<file path="src/rtl/phase_tracker.sv">
// phase_tracker: synchronizes and debounces a 4-phase one-hot/stage-code pair, checks rotation order and
// emits stage-entry strobes once locked. Define PHASE_TRACKER_TIMEOUT_EN to add the stalled-generator watchdog.
module phase_tracker #(
  parameter int DEB      = 2,
  parameter int SYNC_ROT = 2,
  parameter int CNT_W    = 16,
  parameter int TIMEOUT  = 64
) (
  input  logic             clk,
  input  logic             rst_n,
  input  logic [0:3]       phase_in,
  input  logic [1:0]       stage_in,
  input  logic             err_clear,
  output logic             locked,
  output logic [1:0]       stage_q,
  output logic [0:3]       stage_en,
  output logic             err_pulse,
  output logic             err_sticky,
  output logic [CNT_W-1:0] rotations
);
  localparam int DCW = $clog2(DEB + 1);
  localparam int RCW = $clog2(SYNC_ROT + 1);

  typedef enum logic [1:0] {HUNT = 2'd0, SYNC = 2'd1, LOCKED = 2'd2} state_e;

  state_e         state_q;
  logic [5:0]     sync1_q, sync2_q, cand_q, acc_q;
  logic           acc_vld_q;
  logic [DCW-1:0] deb_q;
  logic [RCW-1:0] rot_q;
  logic           accept_s, valid_s, legal_s, timeout_s, err_det_s;
  logic [0:3]     cand_ph_s, want_ph_s;
  logic [1:0]     cand_st_s, next_st_s;

  // Two-flop synchronizers, then a debounce counter: a pattern is taken once stable for DEB samples.
  always_ff @(posedge clk or negedge rst_n) begin
    if (!rst_n) begin
      sync1_q   <= 6'd0;
      sync2_q   <= 6'd0;
      cand_q    <= 6'd0;
      acc_q     <= 6'd0;
      acc_vld_q <= 1'b0;
      deb_q     <= '0;
    end else begin
      sync1_q <= {phase_in, stage_in};
      sync2_q <= sync1_q;
      if (sync2_q != cand_q) begin
        cand_q <= sync2_q;
        deb_q  <= DCW'(1);
      end else if (deb_q != DCW'(DEB)) begin
        deb_q <= deb_q + DCW'(1);
      end
      if (accept_s) begin
        acc_q     <= cand_q;
        acc_vld_q <= 1'b1;
      end
    end
  end

  // Pattern decode: validity, rotation legality and error detection.
  always_comb begin
    cand_ph_s = cand_q[5:2];
    cand_st_s = cand_q[1:0];
    want_ph_s = 4'b1000 >> cand_st_s;
    next_st_s = stage_q + 2'd1;
    accept_s  = (deb_q == DCW'(DEB)) && (!acc_vld_q || (cand_q != acc_q));
    valid_s   = (cand_ph_s == want_ph_s);
    legal_s   = valid_s && (cand_st_s == next_st_s);
    err_det_s = (state_q != HUNT) && ((accept_s && !legal_s) || timeout_s);
  end

`ifdef PHASE_TRACKER_TIMEOUT_EN
  localparam int WDW = $clog2(TIMEOUT + 1);
  logic [WDW-1:0] wd_q;

  // Idle-cycle watchdog, restarted by every accepted pattern and held clear while hunting.
  always_ff @(posedge clk or negedge rst_n) begin
    if (!rst_n) begin
      wd_q <= '0;
    end else if ((state_q == HUNT) || accept_s) begin
      wd_q <= '0;
    end else if (wd_q != WDW'(TIMEOUT - 1)) begin
      wd_q <= wd_q + WDW'(1);
    end
  end

  assign timeout_s = (state_q != HUNT) && !accept_s && (wd_q == WDW'(TIMEOUT - 1));
`else
  assign timeout_s = (TIMEOUT < 0) ? 1'b1 : 1'b0;
`endif

  // Tracking state machine with all status outputs registered.
  always_ff @(posedge clk or negedge rst_n) begin
    if (!rst_n) begin
      state_q    <= HUNT;
      rot_q      <= '0;
      locked     <= 1'b0;
      stage_q    <= 2'd0;
      stage_en   <= 4'b0000;
      err_pulse  <= 1'b0;
      err_sticky <= 1'b0;
      rotations  <= '0;
    end else begin
      stage_en   <= 4'b0000;
      err_pulse  <= 1'b0;
      locked     <= (state_q == LOCKED);
      // The pulse cycle also sets, so a clear raised alongside err_pulse loses.
      err_sticky <= err_det_s | err_pulse | (err_sticky & ~err_clear);
      case (state_q)
        HUNT: begin
          rot_q <= '0;
          if (accept_s && valid_s && (cand_st_s == 2'd0)) begin
            state_q <= SYNC;
            stage_q <= 2'd0;
          end
        end
        SYNC: begin
          if (err_det_s) begin
            err_pulse <= 1'b1;
            state_q   <= HUNT;
            rot_q     <= '0;
          end else if (accept_s) begin
            stage_q <= cand_st_s;
            if (cand_st_s == 2'd0) begin
              if (rot_q == RCW'(SYNC_ROT - 1)) begin
                state_q  <= LOCKED;
                locked   <= 1'b1;
                stage_en <= 4'b1000;
                rot_q    <= '0;
              end else begin
                rot_q <= rot_q + RCW'(1);
              end
            end
          end
        end
        LOCKED: begin
          if (err_det_s) begin
            err_pulse <= 1'b1;
            state_q   <= HUNT;
            locked    <= 1'b0;
          end else if (accept_s) begin
            stage_q  <= cand_st_s;
            stage_en <= 4'b1000 >> cand_st_s;
            if ((cand_st_s == 2'd0) && (rotations != {CNT_W{1'b1}})) begin
              rotations <= rotations + CNT_W'(1);
            end
          end
        end
        default: begin
          state_q <= HUNT;
          locked  <= 1'b0;
        end
      endcase
    end
  end
endmodule
</file>
<file path="config.mk">
export PLATFORM = asap7
export DESIGN_NAME = phase_tracker
export DESIGN_NICKNAME = d
export VERILOG_FILES = /design/src/rtl/phase_tracker.sv
export SDC_FILE = /design/constraint.sdc
export NUM_CORES = 1
export LEC_CHECK = 0
export BUFFER_PORTS_ARGS = -buffer_cell BUFx2_ASAP7_75t_R
export CAP_MARGIN = 20
export CELL_PAD_IN_SITES_DETAIL_PLACEMENT = 0
export CELL_PAD_IN_SITES_GLOBAL_PLACEMENT = 1
export CORE_MARGIN = 1.5
export CORE_UTILIZATION = 40
export CORNER = TC
export DETAILED_ROUTE_END_ITERATION = 6
export PLACE_DENSITY_LB_ADDON = 0.1
export REMOVE_ABC_BUFFERS = 1
export SYNTH_ARGS = -nofsm -noshare
export SYNTH_HDL_FRONTEND = slang
export SYNTH_SLANG_ARGS = --single-unit
</file>
<file path="constraint.sdc">
# times in ps, capacitances in fF
create_clock -name clk -period 560 [get_ports clk]
set_input_delay 56 -clock clk [delete_from_list [all_inputs] [get_ports clk]]
set_output_delay 56 -clock clk [all_outputs]
set_load 3 [all_outputs]
</file>
# ---- After elaboration in Yosys (flattened, before gate mapping)
# Cells that the tools add are included.
dict set report op_classes {
  shifts 1
  bitwise_logic 5
  n_eq_ne 17
  n_reduce_logical 21
  n_mux 33
  n_addsub 4
}
# operator count
set op_table {}
lappend op_table {{two-way mux 2 bit} 15}
lappend op_table {{two-way mux 4 bit} 6}
lappend op_table {{adder 16 x 1 -> 16 bit (second input constant)} 1}
lappend op_table {{inequality test 16 bit (second input constant)} 1}
lappend op_table {{inequality test 6 bit} 2}
lappend op_table {{inequality test 3 bit (second input constant)} 3}
lappend op_table {{inequality test 2 bit (second input constant)} 4}
lappend op_table {{case mux 2 bit (2 select lines)} 2}
lappend op_table {{case mux 4 bit (2 select lines)} 1}
lappend op_table {{AND reduction 4 bit} 2}
lappend op_table {{nonzero test 2 bit} 4}
lappend op_table {{logical AND 1 bit} 7}
lappend op_table {{two-way mux 1 bit} 7}
lappend op_table {{adder 2 x 1 -> 2 bit (second input constant)} 3}
lappend op_table {{case mux 2 bit (3 select lines)} 1}
lappend op_table {{AND reduction 5 bit} 1}
lappend op_table {{equality test 2 x 1 -> 1 bit (second input constant)} 2}
lappend op_table {{equality test 2 bit (second input constant)} 2}
lappend op_table {{equality test 4 bit} 1}
lappend op_table {{logical NOT 2 bit} 2}
lappend op_table {{>> shifter 4 x 2 -> 4 bit (first input constant)} 1}
lappend op_table {{AND reduction 3 bit} 1}
lappend op_table {{equality test 2 bit} 1}
lappend op_table {{logical NOT 1 bit} 2}
lappend op_table {{7 further kinds} 9}
dict set report totals {
  ff_bits 56
}

# ---- Logic depth before layout (Yosys ltp)
# Gate-level depths: netlist of the first run.
dict set report depth {
  depth_word 8
  ltp_mapped 10
}

# ---- Worst setup path before layout of the first run
# Ideal clock, no wire load.
dict set report synth_timing {
  kind {reg-to-reg}
  start {register rotations[0]}
  end {register rotations[2]}
  setup_slack_ps 192.4
  path_buffers 1
  t_arrival_ps 339.1
  setup_ps 28.5
  path_stages_with_launch 9
  cell_sequence {DFFASRHQNx1 OR5x1 OR4x1 OR3x1 NOR3x1 OR4x1 BUFx6f OR3x1 XNOR2x1}
}
dict set report synth_via {
  elab_chain_len 3
  elab_cells_between_ends 4
  classes_between {add/sub (1); eq/ne (1); reduce/logical (2)}
}
# element line_no
set synth_lines {}
lappend synth_lines {{from (decl)} 19} ;# output logic [CNT_W-1:0] rotations
lappend synth_lines {{from (signal assigned)} 145} ;# rotations <= rotations + CNT_W'(1);
lappend synth_lines {{parallel branches: the longest is 3 deep, another holds adder 16 x 1 -> 16 bit} --}
# Several ways; the timed one is not identified.
# A chain may end at the register's enable or synchronous reset.

# ---- Worst setup path in the final report of the first run
dict set report layout_timing {
  start {register cand_q[0]}
  end {register rotations[4]}
}
dict set report layout_via {
  elab_chain_len 8
  elab_cells_between_ends 14
  classes_between {eq/ne (3); shift (1); bitwise (1); reduce/logical (9)}
}
# element line_no
set layout_lines {}
lappend layout_lines {{from (decl)} 27} ;# logic [5:0] sync1_q, sync2_q, cand_q, acc_q;
lappend layout_lines {{from (signal assigned)} 48} ;# cand_q <= sync2_q;
lappend layout_lines {{>> shifter 4 x 2 -> 4 bit} 64} ;# want_ph_s = 4'b1000 >> cand_st_s;
lappend layout_lines {{equality test 4 bit} 67} ;# valid_s = (cand_ph_s == want_ph_s);
lappend layout_lines {{logical AND 1 bit} 68} ;# legal_s = valid_s && (cand_st_s == next_st_s);
lappend layout_lines {{logical NOT 1 bit} 69} ;# err_det_s = (state_q != HUNT) && ((accept_s && !legal_s) || timeout_s);
lappend layout_lines {{logical AND 1 bit (2 in a row)} 69}
lappend layout_lines {{inverter 1 bit (no source line)} --}
lappend layout_lines {{AND reduction 4 bit (no source line) *} --}
# Every way passes the cells marked *; elsewhere a longest branch is shown, timed or not.

==> results of run 1 <==
## cells in the final DEF (no fill, tap or decap), types with 2 or more instances in the layout
cell type	n
AND2x2	9
AND3x1	5
AND4x1	4
AO21x1	4
AO22x1	3
AO32x1	2
BUFx2	50
DFFASRHQNx1	56
INVx1	49
INVx3	2
INVx6	2
NAND2x1	12
NOR2x1	7
OA21x2	10
OAI21x1	7
OAI22x1	2
OR2x2	2
OR3x1	15
OR4x1	10
OR5x1	2
TIEHIx1	56
XNOR2x1	7
XNOR2x2	6
XOR2x2	7
## sequential cells by signal, indices dropped and copies added (netlist names)
| signal | cells |
|---|---|
| acc_q | 6 |
| acc_vld_q | 1 |
| cand_q | 6 |
| deb_q | 2 |
| err_pulse | 1 |
| err_sticky | 1 |
| locked | 1 |
| rot_q | 2 |
| rotations | 16 |
| stage_en | 4 |
| stage_q | 2 |
| state_q | 2 |
| sync1_q | 6 |
| sync2_q | 6 |
## through the flow
step | power [uW] | area, um^2 | util, % | std cells
4_1_cts | 152 | 45.7 | 49.8 | 408
3_3_place_gp | 94.0 | 44.1 | 48.0 | 388
3_5_place_dp | 94.1 | 44.1 | 48.0 | 388
6_report | 150 | 45.7 | 49.8 | 408
5_1_grt | 156 | 45.7 | 49.8 | 408
2_1_floorplan | 90.0 | 39.7 | - | 285
## where the power goes
part           total [uW]  leakage [uW]  switching (uW)  internal (uW)
Sequential           78.3       0.00863            2.74           75.6
Clock                57.1      0.000853            43.1           13.9
Combinational        14.3        0.0207            8.30           5.96
## cell families after synthesis
group / after synthesis
AO/OA/AOI/OAI: 34
XOR/XNOR: 20
buffers and inverters: 56
flip-flops: 56
other: 1
AND/OR/NAND/NOR: 68
## path summary, 6_finish.rpt
check / startpoint / end / depth (start not counted)
max: cand_q[0]$_DFFE_PN0P_ / rotations[4]$_DFFE_PN0P_ / 7
min in group asynchronous: rst_n / sync1_q[0]$_DFF_PN0_ / 1
max in group asynchronous: rst_n / err_sticky$_DFF_PN0_ / 1
min: stage_in[0] / sync1_q[0]$_DFF_PN0_ / 3
max reg2reg: cand_q[0]$_DFFE_PN0P_ / rotations[4]$_DFFE_PN0P_ / 7
min reg2reg: sync1_q[1]$_DFF_PN0_ / sync2_q[1]$_DFF_PN0_ / 1
## routing by layer
| metal | part of all wire [%] | GRT usage, % | vias up |
|---|---|---|---|
| M1 | - | - | 891 |
| M4 | 8.9 | 2.41 | 22 |
| M2 | 37 | 9.36 | 1326 |
| M3 | 51 | 9.78 | 85 |
| M5 | 2.9 | 1.30 | 0 |
| M7 | 0 | 0 | - |
| M6 | 0 | 0 | 0 |
## layout make-up
type | count | area, um^2
Tie cell | 56 | 2.45
Clock inverter | 3 | 0.379
Tap cell | 70 | 2.04
Clock buffer | 5 | 0.365
Fill cell | 501 | 46.1
Timing Repair Buffer | 45 | 3.28
Multi-Input combinational cell | 122 | 13.7
Sequential cell | 56 | 21.2
Inverter | 51 | 2.29
## Yosys cell counts (all sizes together) (4+ instances only)
cell type  number  area (um^2)
AND2            9        0.787
OA21           10         1.02
XNOR2          13         2.19
NAND2          12         1.05
AND4            4        0.408
OAI21           7        0.816
OR4            10         1.02
DFFASRHQN      56         21.2
XOR2            7         1.12
AO21            4        0.350
OR3            15         1.31
NOR2            7        0.612
BUF             5        0.671
AND3            5        0.437
INV            51         2.29
AO22            4        0.539
## tightest hold or removal path, cell delays in order
cell and delay (ps):
BUFx2 15, BUFx2 17, BUFx2 17
==> results.yml, run 1 <==
timing:
  slew_headroom_pct: 24.9
  finalSetupViolations: 0
  drv_slew: 0
  post-route-period-util_pct: 75.8
  min_period_ps: 424
  finalClockSkew_ps: 8.33
  fin_ws_ps: 136
  grt_setup_unrepaired: "false"
  tightestPinTransition_ps: 240
  hold_slack_ps: 15.0
  fmax_mhz: 2360
  finalSetupTns_ps: 0
  hold_viol_final: 0
critical_path:
  worstPathArrival_ps: 469
  cp_max_fo: 14
  crit_buf_inv: 1
  cpMostUsedCell: "OR4x1"
  startpoint_type: "flip-flop"
  cpPeakStageDelay_ps: 109
  rrSetupSlack_ps: 136
  crit_type: "flip-flop to flip-flop"
  cp.required_ps: 605
  slowest_stage: "DFFASRHQNx1"
  cp_cell_sequence: "INVx3 -> OR4x1 -> AO21x1 -> AO22x2 -> OR4x1 -> OR5x1 -> XNOR2x1"
  path_delay_family: "simple AND/OR/NAND/NOR gates"
  critPathCaptureType: "flip-flop"
cells_and_area:
  drive_above_1_share_pct: 27.2
  antenna_cells: 0
  finalNetCount: 346
  area_growth_pct: 20.6
route:
  m3_wirelength_um: 304
  drt-initial-drc-count: 105
  wl_m4_um: 53
  wl_per_cell_um: 1.46
  ant_nets: 0
  m2_length_um: 220
  viasPerCell: 5.70
  route.vias.total: 2324
  drt-total-wl_um: 596
  drc: 0
  first_pass_iters: 2
flow_run:
  max_cap_violations: 0
clock_tree:
  numCtsBuffers: 5
  cts_tree: "done"
  cts_sinks: 56
  clock_latency_ps: 63
  clkTransAtPathRegs_ps: 58
  clk_path_buf_depth: 2
  post-cts-setup-buffer-count: 0
  cts_hold_buf: 12
  cts_root_buf: "BUFx2"
  post_cts_resized: 0
  cts-htree-levels: 2
synthesis:
  syn_area_per_cell_um2: 0.161
  synth-seq-cells: 56
  yosys.area_share.simple_pct: 16.8
  ys_async_sr_fraction_pct: 100
  synthAdderAreaFrac_pct: 0
  synth_xor_xnor_area_share_pct: 8.72
  synth_ff_type: "DFFASRHQNx1"
  syn_area_um2: 37.9
  ys_types: 32
  yosys_warnings: 1
  synth_comb_area_leader: "simple AND/OR/NAND/NOR gates"
  postSynthCellCount: 235
  seq_area_frac_synth_pct: 56.0
  synth_compound_area_share_pct: 10.6
floorplanning:
  initial_utilization_pct: 41.3
  die_x_um: 12.7
  die-area_um2: 162
  core-area_um2: 91.9
  rows: 35
  io_pins: 34
  die_h_um: 12.7
pwr:
  power.leakage_uw: 0.0302
  peakVddDrop_v: 0.00158
  power_density_nw_per_um2: 3270
global_routing:
  grt_pass1_wl_mm: 1.01
  grt_pass1_vias: 2193
  grt-ovfl-total: 0
  grt_max_degree: 57
  track_usage_pct: 4.68
placement:
  place.gp.congestion: 0.525
  io_buffers: 33
  hpwl_um: 434
  place_ws_ps: 143
outcome:
  status: "complete, no violations"
hold_path:
  hp-class: "input pin to flip-flop"
(Power assumes the default switching activity.)
==> run 2, diff against run 1 <==
Clock period 560 ps to 420 ps, I/O delays scaled along.
==> run 2 against run 1 <==
  * Global-route usage about the same
  * Routed wire length up 0.84%
  * Power grew 32%
  * Critical path depth is the same
  * Core utilization rose by 1.1 points
  * First-iteration DRC count decreased by 20%
  * Combinational power increased by 41%
  * Via count is 1.5% higher
  * Worst setup slack lost 110 ps
  * Fmax rose by 6.3%
  * Worst hold slack got worse by 6.9 ps
  * Flip-flop and latch count is the same
  * Highest routed layer unchanged
==> results.yml, run 2 (same netlist as run 1, synthesis figures left out) <==
hold_path:
  hp-class: "input pin to flip-flop"
  min_from: "err_clear"
  hold_path_depth: 3
  holdPathEnd: "err_sticky$_DFF_PN0_"
cells_and_area:
  multi_input_area_um2: 13.7
  antenna_cells: 0
  num-fill-cells: 502
  layout_common_cells: "DFFASRHQNx1 (56), TIEHIx1 (56), BUFx2 (56)"
  finalNetCount: 359
  largest_reg_flops: 16
  largest-register: "rotations"
  drive_above_1_share_pct: 29.9
  area_growth_pct: 23.2
  seqCellArea_um2: 21.2
pwr:
  peakVddDrop_v: 0.00199
  power_density_nw_per_um2: 4230
  power.leakage_uw: 0.0319
global_routing:
  grt_max_degree: 57
  track_usage_pct: 4.68
  grt-ovfl-total: 0
  grt_pass1_wl_mm: 1.03
  grt_pass1_vias: 2254
critical_path:
  startpoint_type: "flip-flop"
  worstPathArrival_ps: 446
  reg2regPathDepth: 7
  crit_type: "flip-flop to flip-flop"
  r2r_end: "rotations[10]$_DFFE_PN0P_"
  rrSetupSlack_ps: 21
  critPathCaptureType: "flip-flop"
  r2r-start: "cand_q[1]$_DFFE_PN0P_"
  cp_max_fo: 13
  critPathLaunch: "cand_q[1]$_DFFE_PN0P_"
  cp.required_ps: 467
floorplanning:
  initial_utilization_pct: 41.3
  die_h_um: 12.7
  die_x_um: 12.7
  io_pins: 34
  rows: 35
  die-area_um2: 162
  core-area_um2: 91.9
timing:
  min_period_ps: 399
  drv_slew: 0
  tightestPinTransition_ps: 242
  finalSetupTns_ps: 0
  post-route-period-util_pct: 95.0
  fmax_mhz: 2510
  hold_viol_final: 0
  fin_ws_ps: 21.1
  finalClockSkew_ps: 7.90
  finalSetupViolations: 0
  grt_setup_unrepaired: "false"
  slew_headroom_pct: 24.4
route:
  drt-total-wl_um: 601
  viasPerCell: 5.60
  route.vias.total: 2359
  drt-initial-drc-count: 84
  wl_per_cell_um: 1.43
  drc: 0
  first_pass_iters: 2
  ant_nets: 0
flow_run:
  max_cap_violations: 0
clock_tree:
  cts_tree: "done"
  numCtsBuffers: 5
  cts_sinks: 56
  cts-htree-levels: 2
  clock_latency_ps: 63
  clkTransAtPathRegs_ps: 55
  clk_path_buf_depth: 2
  cts_root_buf: "BUFx2"
placement:
  hpwl_um: 439
  io_buffers: 33
  place_ws_ps: 31.1
  place.gp.congestion: 0.527
outcome:
  status: "complete, no violations"
## run 2: cell types whose count changed in the layout (fill, tap and decap cells not counted), sizes merged
cell,previous run,this run
BUF,50,63
## run 2: layer usage
layer	vias to the layer above	share of wire (%)	GRT usage, %	wire [um]
M2	1332	39	10.1	237
M6	0	0	0	0
M4	19	7.8	2.04	47
M7	-	0	0	0
M5	0	2.8	1.15	17
M3	90	50	9.56	298
M1	918	-	-	-
## run 2: critical path, cell delays in order, from the launching register on
cell and delay [ps]:
DFFASRHQNx1 109, INVx3 24, OR4x1 40, AO21x1 26, AO22x2 29, OR4x1 71
OR4x1 50, XNOR2x2 30
## run 2: layout make-up
type	instances	share of cell area, %
tie cells	56	5.24
well taps	70	4.37
clock inverters	3	0.717
clock buffers	5	0.780
multi-input cells	122	29.3
inverters	51	4.90
repair buffers	58	9.26
flip-flops and latches	56	45.4
## run 2: how the worst max path moves through the flow
stage / end / slack, ps / depth (start not counted)
after global routing: rotations[10]$_DFFE_PN0P_ / 12 / 7
after CTS: rotations[10]$_DFFE_PN0P_ / 23 / 7
after global placement: rotations[4]$_DFFE_PN0P_ / 35 / 7
final: rotations[10]$_DFFE_PN0P_ / 21 / 7
after floorplan: rotations[4]$_DFFE_PN0P_ / 28 / 7
after detailed placement: rotations[4]$_DFFE_PN0P_ / 31 / 7
## run 2: timing repair
action / CTS / global route
setup buffers: 0 / 0
gates resized for setup: 0 / 0
hold buffers: 12 / 6
setup endpoints to repair: 0 / 0
hold endpoints to repair: 6 / 6
## run 2: metrics by stage
step / hold WS [ps] / std cells / instance area, um^2 / total power (uW) / util (%)
4_1_cts: 0.443 / 415 / 46.3 / 199 / 50.4
3_3_place_gp: 46.6 / 395 / 44.7 / 126 / 48.7
3_5_place_dp: 46.9 / 395 / 44.7 / 126 / 48.7
2_1_floorplan: 20.8 / 285 / 39.7 / 120 / -
6_report: 8.05 / 421 / 46.7 / 198 / 50.9
5_1_grt: 4.77 / 421 / 46.7 / 207 / 50.9
## run 2: where the power goes
group	switching [uW]	internal, uW	total [uW]
logic	11.3	8.89	20.2
clock network	55.5	17.7	73.3
registers	3.64	101	104
total	70.5	127	198
==> run 3, diff against run 2 <==
--- a/config.mk
+++ b/config.mk
@@ -11,2 +11,3 @@
 export CELL_PAD_IN_SITES_GLOBAL_PLACEMENT = 1
+export CORE_ASPECT_RATIO = 0.7
 export CORE_MARGIN = 1.5
==> constraint.sdc (replaced) <==
# times in ps, capacitances in fF
create_clock -name clk -period 420 [get_ports clk]
set_input_delay 84 -clock clk [delete_from_list [all_inputs] [get_ports clk]]
set_output_delay 84 -clock clk [all_outputs]
set_load 3 [all_outputs]
==> run 3 against run 2 <==
  * Combinational power down 13%
  * Register-to-register slack better by 14 ps
  * Global-route usage up 0.15 points
  * Critical path depth up 1
  * Largest cell class unchanged
  * Sequential share of layout area up 1.4 points
  * Sequential power about the same
==> results.yml, run 3 (same netlist as run 1, synthesis figures left out) <==
cells_and_area:
  drive_above_1_share_pct: 25.9
  layout_common_cells: "DFFASRHQNx1 (56), TIEHIx1 (56), INVx1 (49)"
  instances_no_fill: 390
  area_growth_pct: 19.5
  fin_util_pct: 49.9
  antenna_cells: 0
  finalNetCount: 340
  largest_reg_flops: 16
  largest-register: "rotations"
timing:
  min_period_ps: 385
  slew_headroom_pct: 19.5
  finalSetupViolations: 0
  finalClockSkew_ps: 5.48
  grt_setup_unrepaired: "false"
  finalSetupTns_ps: 0
  drv_slew: 0
  post-route-period-util_pct: 91.6
  hold_viol_final: 0
  fmax_mhz: 2600
  tightestPinTransition_ps: 257
outcome:
  status: "complete, no violations"
pwr:
  peakVddDrop_v: 0.00149
  power.leakage_uw: 0.0307
  power_density_nw_per_um2: 4490
floorplanning:
  io_pins: 34
  initial_utilization_pct: 41.7
  die_x_um: 14.6
  die_h_um: 11.1
  core-area_um2: 90.9
  die-area_um2: 163
  rows: 29
hold_path:
  hp-class: "input pin to flip-flop"
clock_tree:
  clk_path_buf_depth: 2
  post_cts_resized: 0
  cts_sinks: 56
  post-cts-setup-buffer-count: 0
  cts_tree: "done"
  numCtsBuffers: 5
  clock_latency_ps: 62
  cts_hold_buf: 0
  cts-htree-levels: 2
  cts_root_buf: "BUFx4"
  clkTransAtPathRegs_ps: 33
placement:
  place.gp.congestion: 0.504
  hpwl_um: 466
  io_buffers: 33
  placedCellCount: 382
global_routing:
  grt_max_degree: 57
  grt_pass1_wl_mm: 1.02
  grt-ovfl-total: 0
  track_usage_pct: 4.83
  grt_pass1_vias: 2132
critical_path:
  crit_type: "flip-flop to flip-flop"
  cp.required_ps: 463
  cp_max_fo: 14
  startpoint_type: "flip-flop"
  critPathCaptureType: "flip-flop"
  rrSetupSlack_ps: 35
  worstPathArrival_ps: 428
route:
  drc: 0
  m3_wirelength_um: 270
  drt-initial-drc-count: 60
  viasPerCell: 5.92
  wl_m4_um: 49
  route.vias.total: 2307
  wl_per_cell_um: 1.57
  drt-total-wl_um: 614
  m2_length_um: 278
  ant_nets: 0
  first_pass_iters: 2
flow_run:
  max_cap_violations: 0
-- run 3: layer usage --
metal | vias up | share of wire [%] | global-route usage (%)
M1 | 879 | - | -
M2 | 1330 | 45 | 11.7
M3 | 80 | 44 | 8.42
M4 | 18 | 8.0 | 2.39
M5 | 0 | 2.6 | 1.30
M6 | 0 | 0 | 0
M7 | - | 0 | 0
-- run 3: where the power goes --
part	switching, uW	internal [uW]	total (uW)
clock network	54.7	26.6	81.2
registers	3.51	101	105
logic	10.8	6.76	17.6
total	69.0	134	203
-- run 3: critical path, stage by stage, from the launching register on --
cell	delay (ps)
DFFASRHQNx1	104
INVx3	24
OR4x1	40
AO21x1	26
AO22x2	29
OR4x1	36
BUFx3	30
OR5x1	56
XNOR2x1	14
-- run 3: final cells by class --
type,count,area [um^2]
Clock buffer,5,0.510
Sequential cell,56,21.2
Tie cell,56,2.45
Multi-Input combinational cell,122,13.7
Fill cell,490,45.6
Timing Repair Buffer,39,2.93
Inverter,51,2.29
Tap cell,58,1.69
Clock inverter,3,0.525
-- run 3: metrics by stage --
step	setup WS (ps)	hold WS (ps)	instance area (um^2)	power, uW
6_report	35.2	17.6	45.3	203
5_1_grt	23.4	12.8	45.3	212
4_1_cts	37.8	16.0	45.3	206
3_5_place_dp	40.2	47.1	44.3	126
3_3_place_gp	45.4	46.8	44.3	126
2_1_floorplan	27.7	46.6	39.7	120
-- run 3: final timing paths --
kind | cells after the start | to | from
worst max-delay path | 8 | rotations[4]$_DFFE_PN0P_ | cand_q[1]$_DFFE_PN0P_
max in group asynchronous | 1 | err_sticky$_DFF_PN0_ | rst_n
min in group asynchronous | 1 | sync1_q[1]$_DFF_PN0_ | rst_n
worst min register to register | 1 | sync2_q[5]$_DFF_PN0_ | sync1_q[5]$_DFF_PN0_
worst max register to register | 8 | rotations[4]$_DFFE_PN0P_ | cand_q[1]$_DFFE_PN0P_
worst min-delay path | 1 | sync1_q[3]$_DFF_PN0_ | phase_in[2]
